**config.mk**
```make
export PLATFORM = ihp-sg13g2
export DESIGN_NAME = fifo_burst_reader_flat
export DESIGN_NICKNAME = d
export VERILOG_FILES = /design/src/rtl/fifo_burst_reader_if.sv /design/src/rtl/fifo_burst_reader.sv /design/src/flat_wrapper.sv
export SDC_FILE = /design/constraint.sdc
export NUM_CORES = 1
export LEC_CHECK = 0
export ABC_AREA = 1
export BUFFER_PORTS_ARGS = -buffer_cell sg13g2_buf_2
export CORE_MARGIN = 20
export CORE_UTILIZATION = 35
export DETAILED_ROUTE_END_ITERATION = 8
export PLACE_DENSITY_LB_ADDON = 0.1
export REMOVE_ABC_BUFFERS = 1
export SLEW_MARGIN = 20
export SYNTH_ARGS = -nofsm -noshare
export SYNTH_HDL_FRONTEND = slang
export SYNTH_SLANG_ARGS = --single-unit
```
**constraint.sdc**
```tcl
create_clock -name CLOCK -period 2.8 [get_ports CLOCK]
set_clock_uncertainty 0.1 [all_clocks]
set_input_delay 0.28 -clock CLOCK [delete_from_list [all_inputs] [get_ports CLOCK]]
set_output_delay 0.28 -clock CLOCK [all_outputs]
set_load 0.03 [all_outputs]
```
**src/rtl/fifo_burst_reader_if.sv**
```systemverilog
// Purpose: FIFO read port plus valid/ready output stream of the burst reader.
// Latency: wiring only, no state.
// Backpressure: DOUT_READY flows from the consumer to the reader (slave drives it).
interface fifo_burst_reader_if #(
  parameter int SIZE = 8
);
  logic            READ;
  logic            F_EMPTY_N;
  logic [SIZE-1:0] FIFO_DATA;
  logic [SIZE-1:0] DOUT;
  logic            DOUT_VALID;
  logic            DOUT_READY;

  // Reader side: strobes the FIFO and sources the stream.
  modport master (
    output READ,
    input  F_EMPTY_N,
    input  FIFO_DATA,
    output DOUT,
    output DOUT_VALID,
    input  DOUT_READY
  );

  // Environment side: the FIFO plus the downstream consumer.
  modport slave (
    input  READ,
    output F_EMPTY_N,
    output FIFO_DATA,
    input  DOUT,
    input  DOUT_VALID,
    output DOUT_READY
  );
endinterface

```
**src/rtl/fifo_burst_reader.sv**
```systemverilog
// Purpose: drains BURST_LEN words from a shift-register FIFO onto a valid/ready stream.
// Latency: START in cycle 0 -> READ in cycle 1 -> DOUT_VALID in cycle 3; 1 word/cycle sustained.
// Backpressure: DOUT held while DOUT_READY=0; READ throttled so buffered+in-flight words never exceed 2.
module fifo_burst_reader #(
  parameter int SIZE    = 8,
  parameter int BURST_W = 8
) (
  input  logic               CLOCK,
  input  logic               RESET_N,
  input  logic               CLEAR_N,
  input  logic               START,
  input  logic [BURST_W-1:0] BURST_LEN,
  fifo_burst_reader_if.master bus,
  output logic               BUSY,
  output logic               DONE,
  output logic [BURST_W-1:0] WORD_CNT
);

  typedef enum logic [1:0] {IDLE, READING, DRAIN} state_t;

  state_t             state;
  state_t             state_nxt;
  logic [BURST_W-1:0] len;
  logic [BURST_W-1:0] req_cnt;
  logic               pend;       // a FIFO read was issued last cycle; data lands now
  logic [1:0]         occ;        // words held in the 2-entry output buffer
  logic [SIZE-1:0]    head;
  logic [SIZE-1:0]    tail;
  logic               pop;
  logic               rd;
  logic               last_pop;
  logic               start_ok;
  logic [2:0]         committed;  // words that will occupy the buffer after this edge

  assign bus.READ       = rd;
  assign bus.DOUT       = head;
  assign bus.DOUT_VALID = (occ != 2'd0);
  assign BUSY           = (state != IDLE);

  // Handshake, read throttling and burst completion decode.
  always_comb begin
    pop       = 1'b0;
    committed = 3'd0;
    rd        = 1'b0;
    last_pop  = 1'b0;
    start_ok  = 1'b0;
    pop       = (occ != 2'd0) & bus.DOUT_READY;
    committed = {1'b0, occ} + {2'b00, pend} - {2'b00, pop};
    // CLEAR_N gates READ so the FIFO never loses a word into a buffer being flushed.
    rd        = CLEAR_N & (state == READING) & bus.F_EMPTY_N &
                (req_cnt < len) & (committed < 3'd2);
    last_pop  = pop & (state != IDLE) & (WORD_CNT == len - 1'b1);
    start_ok  = (state == IDLE) & START & (BURST_LEN != '0);
  end

  // Next-state logic: completion wins over the READING->DRAIN hand-off.
  always_comb begin
    state_nxt = state;
    case (state)
      IDLE:    if (start_ok) state_nxt = READING;
      READING: begin
        if (last_pop)                               state_nxt = IDLE;
        else if (rd && (req_cnt == len - 1'b1))     state_nxt = DRAIN;
      end
      DRAIN:   if (last_pop) state_nxt = IDLE;
      default: state_nxt = IDLE;
    endcase
  end

  // State register with synchronous clear.
  always_ff @(posedge CLOCK or negedge RESET_N) begin
    if (!RESET_N)      state <= IDLE;
    else if (!CLEAR_N) state <= IDLE;
    else               state <= state_nxt;
  end

  // Burst length, request/accept counters, in-flight flag and DONE pulse.
  always_ff @(posedge CLOCK or negedge RESET_N) begin
    if (!RESET_N) begin
      len      <= '0;
      req_cnt  <= '0;
      WORD_CNT <= '0;
      pend     <= 1'b0;
      DONE     <= 1'b0;
    end else if (!CLEAR_N) begin
      len      <= '0;
      req_cnt  <= '0;
      WORD_CNT <= '0;
      pend     <= 1'b0;
      DONE     <= 1'b0;
    end else begin
      pend <= rd;
      DONE <= last_pop;
      if (start_ok) begin
        len      <= BURST_LEN;
        req_cnt  <= '0;
        WORD_CNT <= '0;
      end else begin
        if (rd)  req_cnt  <= req_cnt + 1'b1;
        if (pop) WORD_CNT <= WORD_CNT + 1'b1;
      end
    end
  end

  // Two-entry output buffer: FIFO word enters at the tail, stream reads the head.
  always_ff @(posedge CLOCK or negedge RESET_N) begin
    if (!RESET_N) begin
      occ  <= 2'd0;
      head <= '0;
      tail <= '0;
    end else if (!CLEAR_N) begin
      occ  <= 2'd0;
      head <= '0;
      tail <= '0;
    end else begin
      case ({pend, pop})
        2'b10: begin
          if (occ == 2'd0) head <= bus.FIFO_DATA;
          else             tail <= bus.FIFO_DATA;
          occ <= occ + 2'd1;
        end
        2'b01: begin
          head <= tail;
          occ  <= occ - 2'd1;
        end
        2'b11: begin
          if (occ == 2'd1) begin
            head <= bus.FIFO_DATA;
          end else begin
            head <= tail;
            tail <= bus.FIFO_DATA;
          end
        end
        default: ;
      endcase
    end
  end

endmodule

```
**src/flat_wrapper.sv**
```systemverilog
// flat-port wrapper written by rule: the top's interface ports become plain ports
module fifo_burst_reader_flat 
#(
  parameter int SIZE    = 8,
  parameter int BURST_W = 8
)
  (CLOCK, RESET_N, CLEAR_N, START, BURST_LEN, BUSY, DONE, WORD_CNT, bus_READ, bus_F_EMPTY_N, bus_FIFO_DATA, bus_DOUT, bus_DOUT_VALID, bus_DOUT_READY);
  fifo_burst_reader_if #(.SIZE(SIZE)) bus_i ();
  input  logic CLOCK;
  input  logic RESET_N;
  input  logic CLEAR_N;
  input  logic START;
  input  logic [BURST_W-1:0] BURST_LEN;
  output logic BUSY;
  output logic DONE;
  output logic [BURST_W-1:0] WORD_CNT;
  output wire logic [$bits(bus_i.READ)-1:0] bus_READ;
  input wire logic [$bits(bus_i.F_EMPTY_N)-1:0] bus_F_EMPTY_N;
  input wire logic [$bits(bus_i.FIFO_DATA)-1:0] bus_FIFO_DATA;
  output wire logic [$bits(bus_i.DOUT)-1:0] bus_DOUT;
  output wire logic [$bits(bus_i.DOUT_VALID)-1:0] bus_DOUT_VALID;
  input wire logic [$bits(bus_i.DOUT_READY)-1:0] bus_DOUT_READY;
  assign bus_READ = bus_i.READ;
  assign bus_i.F_EMPTY_N = bus_F_EMPTY_N;
  assign bus_i.FIFO_DATA = bus_FIFO_DATA;
  assign bus_DOUT = bus_i.DOUT;
  assign bus_DOUT_VALID = bus_i.DOUT_VALID;
  assign bus_i.DOUT_READY = bus_DOUT_READY;
  fifo_burst_reader #(.SIZE(SIZE), .BURST_W(BURST_W)) u_core (.CLOCK(CLOCK), .RESET_N(RESET_N), .CLEAR_N(CLEAR_N), .START(START), .BURST_LEN(BURST_LEN), .bus(bus_i), .BUSY(BUSY), .DONE(DONE), .WORD_CNT(WORD_CNT));
endmodule
```
Word level (Yosys, flattened, before mapping)
Cells that the tools add are included.
{ "word_totals": {"register_bits": 46, "latchBits": 0, "ram_bits": 0, "rom_bits": 0, "input_bits": 22, "elab_cells": 82, "mem_count": 0} }
{ "op_classes": {"n_addsub": 7, "n_mul": 0, "div_mod_pow": 0, "magnitude_cmp": 2, "eq_ne": 20, "shifts": 0, "muxes": 26, "bitwise": 9, "reduce_logical": 9} }
{ "op_table": {"columns": ["op", "n"], "rows": [
  ["2-to-1 mux 8 bit", 14],
  ["case mux 8 bit (3 select lines)", 1],
  ["adder 8 x 1 -> 8 bit (second input constant)", 2],
  ["equality test 8 bit", 2],
  ["case mux 8 bit (2 select lines)", 1],
  ["2-to-1 mux 2 bit", 6],
  ["!= test 3 x 1 -> 1 bit (second input constant)", 4],
  ["bitwise AND 1 bit", 9],
  ["!= test 3 x 2 -> 1 bit (second input constant)", 3],
  ["< comparator 8 bit", 1],
  ["nonzero test 8 bit", 1],
  ["subtractor 8 x 1 -> 8 bit (second input constant)", 1],
  ["equality test 2 x 1 -> 1 bit (second input constant)", 3],
  ["equality test 2 bit (second input constant)", 3],
  ["!= test 3 bit (second input constant)", 2],
  ["case mux 2 bit (3 select lines)", 1],
  ["AND reduction 3 bit", 2],
  ["zero test 2 bit", 2],
  ["!= test 4 x 1 -> 1 bit (second input constant)", 1],
  ["!= test 4 x 3 -> 1 bit (second input constant)", 1],
  ["case mux 2 bit (2 select lines)", 1],
  ["nonzero test 2 bit", 2],
  ["adder 2 x 1 -> 3 bit", 1],
  ["< comparator 3 x 2 -> 1 bit (second input constant)", 1],
  ["7 further kinds", 8]
]} }

Depth between registers and ports, before layout
Gate-level depths: netlist (run 1).
{ "logic_depth": {"ltp_word": 10, "depth_mapped": 15, "mapped_depth_nobuf": 15} }

Least setup slack after synthesis (run 1)
OpenSTA, ideal clock, no wires.
{ "synth_timing": {"path_type": "input to register", "start": "in bus_DOUT_READY", "end": "reg u_core.req_cnt[1]", "arrival_time_ns": 1.175, "required_time_ns": 2.570, "slack_ns": 1.395, "path_stages": 9, "n_path_buf": 0, "path_cell_list": "nor2b_2 inv_4 nor2_2 o21ai_1 nor4_1 nand2_2 inv_2 a21oi_1 nor3_1"} }
{ "synth_between": {"elab_chain_cells": 5} }
{ "synth_rtl": {"columns": ["item", "line_no", "text"], "rows": [
  ["from (decl)", "flat_wrapper.sv:22", "input wire logic [$bits(bus_i.DOUT_READY)-1:0] bus_DOUT_READY;"],
  ["bitwise AND 1 bit", "fifo_burst_reader.sv:47", "pop = (occ != 2'd0) & bus.DOUT_READY;"],
  ["subtractor 3 x 1 -> 3 bit", "fifo_burst_reader.sv:48", "committed = {1'b0, occ} + {2'b00, pend} - {2'b00, pop};"],
  ["< comparator 3 x 2 -> 1 bit", "fifo_burst_reader.sv:51", "(req_cnt < len) & (committed < 3'd2);"],
  ["bitwise AND 1 bit", "fifo_burst_reader.sv:51", null],
  ["named net bus_READ", "flat_wrapper.sv:17", "output wire logic [$bits(bus_i.READ)-1:0] bus_READ;"],
  ["!= test 3 x 1 -> 1 bit (no source line)", null, null],
  ["to (signal assigned)", "fifo_burst_reader.sv:99", "if (rd) req_cnt <= req_cnt + 1'b1;"],
  ["to (decl)", "fifo_burst_reader.sv:24", "logic [BURST_W-1:0] req_cnt;"]
]} }
The timed path passes the listed nets, and every way through them passes these cells.
A chain may end at the register's enable or synchronous reset.

Final worst setup path (run 1)
{ "layout_timing": {"start": "reg u_core.occ[1]", "end": "out bus_READ"} }
{ "layout_between": {"elab_chain_cells": 5, "word_cells_on_any_way": 6} }
{ "layout_rtl": {"columns": ["item", "line_no", "text"], "rows": [
  ["from (decl)", "fifo_burst_reader.sv:26", "logic [1:0] occ;"],
  ["from (signal assigned)", "fifo_burst_reader.sv:120", "occ <= occ + 2'd1;"],
  ["from (signal assigned)", "fifo_burst_reader.sv:124", "occ <= occ - 2'd1;"],
  ["branches (longest 2 deep; another with adder 2 x 1 -> 3 bit)", null, null],
  ["subtractor 3 x 1 -> 3 bit *", "fifo_burst_reader.sv:48", null],
  ["< comparator 3 x 2 -> 1 bit *", "fifo_burst_reader.sv:51", null],
  ["bitwise AND 1 bit *", "fifo_burst_reader.sv:51", null],
  ["to (decl)", "flat_wrapper.sv:17", null]
]} }
Every way passes the cells marked *.

==> results of run 1 <==
## cell type report
cell class | instances | area (sq um)
clock buffer | 9 | 130.6
multi-input combinational | 237 | 2152
timing repair buffer | 59 | 502.6
sequential | 46 | 2253
clock inverter | 2 | 10.89
inverter | 44 | 252.2
fill | 864 | 7816
## Yosys cell counts, drive strengths merged
| cell type | number |
|---|---|
| a21o | 2 |
| dfrbpq | 46 |
| o21ai | 26 |
| a22oi | 12 |
| inv | 44 |
| nor2 | 34 |
| nor3 | 8 |
| a21oi | 27 |
| a221oi | 1 |
| buf | 8 |
| nor4 | 3 |
| xor2 | 1 |
| xnor2 | 14 |
| nand2b | 3 |
| nand3 | 24 |
| nand3b | 1 |
| nand4 | 5 |
| nor2b | 3 |
| and2 | 1 |
| nand2 | 72 |
## kinds of logic after synthesis
kind of cell,share of synthesized area [%]
AO/OA/AOI/OAI,13.91
flip-flops,47.77
buffers and inverters,6.616
AND/OR/NAND/NOR,27.08
XOR/XNOR,4.616
## metal layers
| layer | wire [microns] | GRT usage (%) |
|---|---|---|
| Metal2 | 4456 | 12.39 |
| Metal3 | 4269 | 9.062 |
| Metal4 | 79 | 0 |
| Metal5 | 0 | 0 |
## worst paths after layout
path | from | slack, ns | endpoint | cells after the start
worst min-delay path | BURST_LEN[5] | 0.11 | u_core.len[5]$_DFFE_PN0P_ | 3
min in group asynchronous | RESET_N | 0.14 | u_core.bus.DOUT[5]$_DFFE_PN0P_ | 1
worst max-delay path | u_core.occ[1]$_DFFE_PN0P_ | 0.87 | bus_READ | 9
worst max register to register | u_core.len[1]$_DFFE_PN0P_ | 1.18 | u_core.state[1]$_DFFE_PN0P_ | 11
worst min register to register | u_core.bus.DOUT[0]$_DFFE_PN0P_ | 0.19 | u_core.bus.DOUT[0]$_DFFE_PN0P_ | 2
max in group asynchronous | RESET_N | 1.92 | u_core.len[0]$_DFFE_PN0P_ | 3
## cell usage in the layout, fill, tap and decap left out, types with 2 or more instances in the layout
master and count:
buf_2 41, nand2_2 5, inv_1 41, nor3_1 6
nor2_1 29, xnor2_1 14, a22oi_1 12, nand2b_1 3
nand4_1 5, o21ai_1 26, inv_2 4, a21o_1 2
buf_1 18, nand2_1 67, nor2_2 5, buf_4 9
dfrbpq_1 46, nor2b_1 2, nor3_2 2, a21oi_1 26
nor4_1 3, nand3_1 24
## worst max-delay path, delay by kind of cell (launching register included)
family | cells | cell delay (ns)
AO/OA/AOI/OAI | 1 | 0.08
flip-flops | 1 | 0.24
buffers and inverters | 3 | 0.35
AND/OR/NAND/NOR | 5 | 0.66
## flip-flops by register name, indices dropped and copies added, names as in the netlist
| name | cells |
|---|---|
| u_core.occ | 2 |
| u_core.state | 2 |
| u_core.len | 8 |
| u_core.tail | 8 |
| u_core.DONE | 1 |
| u_core.req_cnt | 8 |
| u_core.bus.DOUT | 8 |
| u_core.WORD_CNT | 8 |
| u_core.pend | 1 |
## power by group
group | total, uW | internal [uW] | switching, uW
clock | 276 | 121 | 155
sequential | 1010 | 972 | 34.6
combinational | 287 | 105 | 182
total | 1570 | 1200 | 372
## stage by stage
stage               worst slack, ns  total power [uW]  utilization, %
finish                       0.8679              1570           40.41
global route                 0.6970              1651           40.41
CTS                          0.8475              1583           40.41
detailed placement            1.042              1311           39.34
global placement              1.065              1312           39.34
floorplan                     1.301              1203               -
==> qor.csv, run 1 <==
metric,value,unit
vias,2287,
yosys-top-cells-area,"dfrbpq_1 48%, nand2_1 10%, a21oi_1 5.0%, o21ai_1 5.0%, nand3_1 4.6%",
antenna_found_initial,0,
max-vdd-ir-drop,2367,uV
crit_top_cell,nor2_2,
final_area,5302,sq um
post_cts_resized,0,
grt-ovfl-total,0,
maxSlewHeadroom,89.32,%
gr-usage-all-layers,5.270,%
setup.worst_path.class,flip-flop to output pin,
cp.arrival,1.55,ns
wl,8804,microns
holdWs,0.1147,ns
p_per_area,296.1,nW/um^2
dp_hpwl,7105,microns
layout-drive-gt1-share,17.38,%
synth-warning-count,1,
start_util,35.96,%
drc_errors,0,
synthToLayoutAreaGrowth,12.38,%
root_buffer,buf_4,
fmax,517.6,MHz
cts.sinks,46,
place_congestion,0.4863,
first_pass_iters,4,
cap_violations,0,
tritoncts,done,
yosysUniqueCellTypes,28,
cts-htree-levels,3,
cts_setup_buffers,0,
setup_viol,0,
finalCritPeriodShare,69.00,%
taps,0,
synth_top_cell_area_share,47.77,%
cp_slowest_cell,dfrbpq_1,
synth_area,4717,sq um
dpl.cell_count,386,
worstPathMaxFanout,8,
fp-row-count,30,
tightest_slew,0.2678,ns
clk_pin_slew,0.05,ns
grt_pass1_wl,14410,microns
path_cells,nor2_2 -> nor2b_2 -> inv_4 -> nor2_2 -> o21ai_1 -> nor4_1 -> nand2_2 -> inv_2 -> buf_2,
ios,42,
drtAntennaViolNets,0,
outcome,completed,
die_width,156.1,microns
cts_hold_buffers,0,
diodes,0,
required,2.42,ns
portBuffers,41,
worstSkewPairLatency,0.24,ns
clock_path_buffers,2,
finalSetupTns,0,ns
fin_cells,397,
finalNetCount,419,
hp-class,input port to flip-flop,
hold_viol_final,0,
rsz0062_at_grt,false,
end_kind,output pin,
die_h,156.1,microns
slew_violations,0,
synth_top_area_cell,dfrbpq_1,
dieArea,24370,sq um
grt_pass1_vias,2444,
synthCells,335,
postPlaceCellArea,5160,sq um
post-route-min-period,1.932,ns
syn_avg_cell_area,14.08,sq um
grt_max_degree,9,
avgViaCountPerCell,5.761,
leakagePower,0.5011,uW
crit_path_start_kind,flip-flop,
numCtsBuffers,9,
drv_fanout,0,
drtIter0Drc,58,
cpPeakStageDelay,0.24,ns
core,13120,sq um
wl_per_cell,22.18,microns
yosysSeqAreaShare,47.77,%
ys_ff_latch,46,
Note: power is estimated with default switching activity, not from simulation.
==> run 2, diff against run 1 <==
==> constraint.sdc (replaced) <==
create_clock -name CLOCK -period 1.6 [get_ports CLOCK]
set_clock_uncertainty 0.1 [all_clocks]
set_input_delay 0.16 -clock CLOCK [delete_from_list [all_inputs] [get_ports CLOCK]]
set_output_delay 0.16 -clock CLOCK [all_outputs]
set_load 0.03 [all_outputs]
==> run 2 against run 1 <==
Routed wire length is 5.8% higher; combinational power grew 95%; worst setup slack lost 0.75 ns; non-clock buffer count increased by 20; sequential power grew 75%; clock power grew 70%; first-iteration DRC count up 100%; final area increased by 5.9%; utilization rose by 2.4 points; critical endpoint is now u_core.state[1]$_DFFE_PN0P_; highest routed layer unchanged.
==> qor.csv, run 2 (synthesis gave the netlist of run 1 again) <==
metric,value,unit
end_kind,flip-flop,
required,1.62,ns
most-common-layout-cells,"66 x nand2_1, 43 x dfrbpq_1, 42 x buf_2",
rr_endpoint,u_core.state[1]$_DFFE_PN0P_,
p_per_area,497.5,nW/um^2
rsz0062_at_grt,false,
cpPeakStageDelay,0.23,ns
grt_pass1_vias,2445,
drc_errors,0,
antenna_found_initial,0,
wl,9312,microns
dp_slack,0.05620,ns
cp.arrival,1.49,ns
dieArea,24370,sq um
cts.sinks,46,
drtAntennaViolNets,0,
finalNetCount,439,
core,13120,sq um
avgViaCountPerCell,5.657,
worstSkewPairLatency,0.23,ns
grt_max_degree,9,
cts-htree-levels,3,
r2r-start,u_core.len[1]$_DFFE_PN0P_,
maxSlewHeadroom,85.12,%
numCtsBuffers,9,
place_congestion,0.4863,
layout-drive-gt1-share,19.66,%
portBuffers,41,
hold_start,bus_FIFO_DATA[6],
root_buffer,buf_4,
fin_cells,417,
die_h,156.1,microns
path_cells,nor2_2 -> nand4_1 -> buf_4 -> inv_1 -> nand3_1 -> nand2_1 -> nand2_2 -> xnor2_1 -> nand3_1 -> nand2_1 -> nand3_1 -> nand2_1,
grt-ovfl-total,0,
r2r_cells,12,
final_core_util,42.81,%
diodes,0,
clk_pin_slew,0.05,ns
setup.worst_path.class,flip-flop to flip-flop,
grt_pass1_wl,14750,microns
slew_violations,0,
clock_path_buffers,2,
outcome,completed,
ios,42,
finalCritPeriodShare,92.35,%
gr-usage-all-layers,5.382,%
cap_violations,0,
max-vdd-ir-drop,7360,uV
finalSetupTns,0,ns
drtIter0Drc,116,
wl_per_cell,22.33,microns
drv_fanout,0,
setup_viol,0,
post-route-min-period,1.478,ns
tritoncts,done,
hold_viol_final,0,
synthToLayoutAreaGrowth,19.04,%
fin_ws,0.1225,ns
final_common_cell,nand2_1,
tightest_slew,0.3732,ns
start_util,35.96,%
leakagePower,0.4877,uW
dp_hpwl,7416,microns
fmax,676.8,MHz
hp-class,input port to flip-flop,
vias,2359,
min_to,u_core.tail[6]$_DFFE_PN0P_,
crit_path_start_kind,flip-flop,
taps,0,
worstPathMaxFanout,6,
cp_slowest_cell,dfrbpq_1,
dpl.cell_count,393,
rrSetupSlack,0.12,ns
fp-row-count,30,
die_width,156.1,microns
first_pass_iters,4,
hold_depth,3,
run 2: cell count changes in the layout (fill, tap and decap cells not counted), sizes merged:
cell         before  now
dlygate4sd3       0    8
buf              68   80
run 2: layout make-up:
cell class / instances / area (sq um)
fillers: 854 / 7503
clock inverters: 2 / 10.89
multi-input cells: 237 / 2188
flip-flops and latches: 46 / 2259
inverters: 44 / 257.6
repair buffers: 79 / 769.3
clock buffers: 9 / 130.6
run 2: worst max path at each step:
stage                                start                             end  slack (ns)
2_1_floorplan  u_core.state[1]$_DFFE_PN0P_  u_core.WORD_CNT[4]$_DFFE_PN0P_        0.13
3_3_place_gp     u_core.len[1]$_DFFE_PN0P_     u_core.state[1]$_DFFE_PN0P_        0.07
3_5_place_dp     u_core.len[1]$_DFFE_PN0P_     u_core.state[1]$_DFFE_PN0P_        0.06
4_1_cts          u_core.occ[1]$_DFFE_PN0P_                        bus_READ        0.03
5_1_grt          u_core.len[1]$_DFFE_PN0P_     u_core.state[1]$_DFFE_PN0P_       0.004
6_report         u_core.len[1]$_DFFE_PN0P_     u_core.state[1]$_DFFE_PN0P_        0.12
run 2: metrics by stage:
stage,instance area [sq um],power (uW),hold slack [ns]
3_5_place_dp,5236,2314,0.1807
5_1_grt,5616,2924,0.001305
6_report,5616,2794,0.01374
3_3_place_gp,5236,2313,0.1791
4_1_cts,5496,2798,0.003565
2_1_floorplan,4658,2106,0.1570
run 2: timing repair:
action,4_1_cts,5_1_grt
gates resized for setup,2,10
pin swaps,1,3
endpoints found under the hold margin,6,2
hold buffers,6,2
endpoints found under the setup margin,1,22
setup buffers,1,4
run 2: metal layers:
metal   GRT usage [%]  routed length (microns)  vias up
Metal1              -                        -     1303
Metal4              0                      111        0
Metal5              0                        0        -
Metal2          12.68                     4768     1027
Metal3          9.236                     4432       29
run 2: worst max-delay path, delay by kind of cell, from the launching register on:
family        cells  cell delay, ns
simple gates      9            0.73
flops             1            0.23
buf+inv           2            0.15
xor+xnor          1            0.14
run 2: power by group:
part	internal [uW]	switching, uW	total, uW
combinational	220	340	559
clock	211	258	469
sequential	1710	59.4	1770
total	2140	657	2790
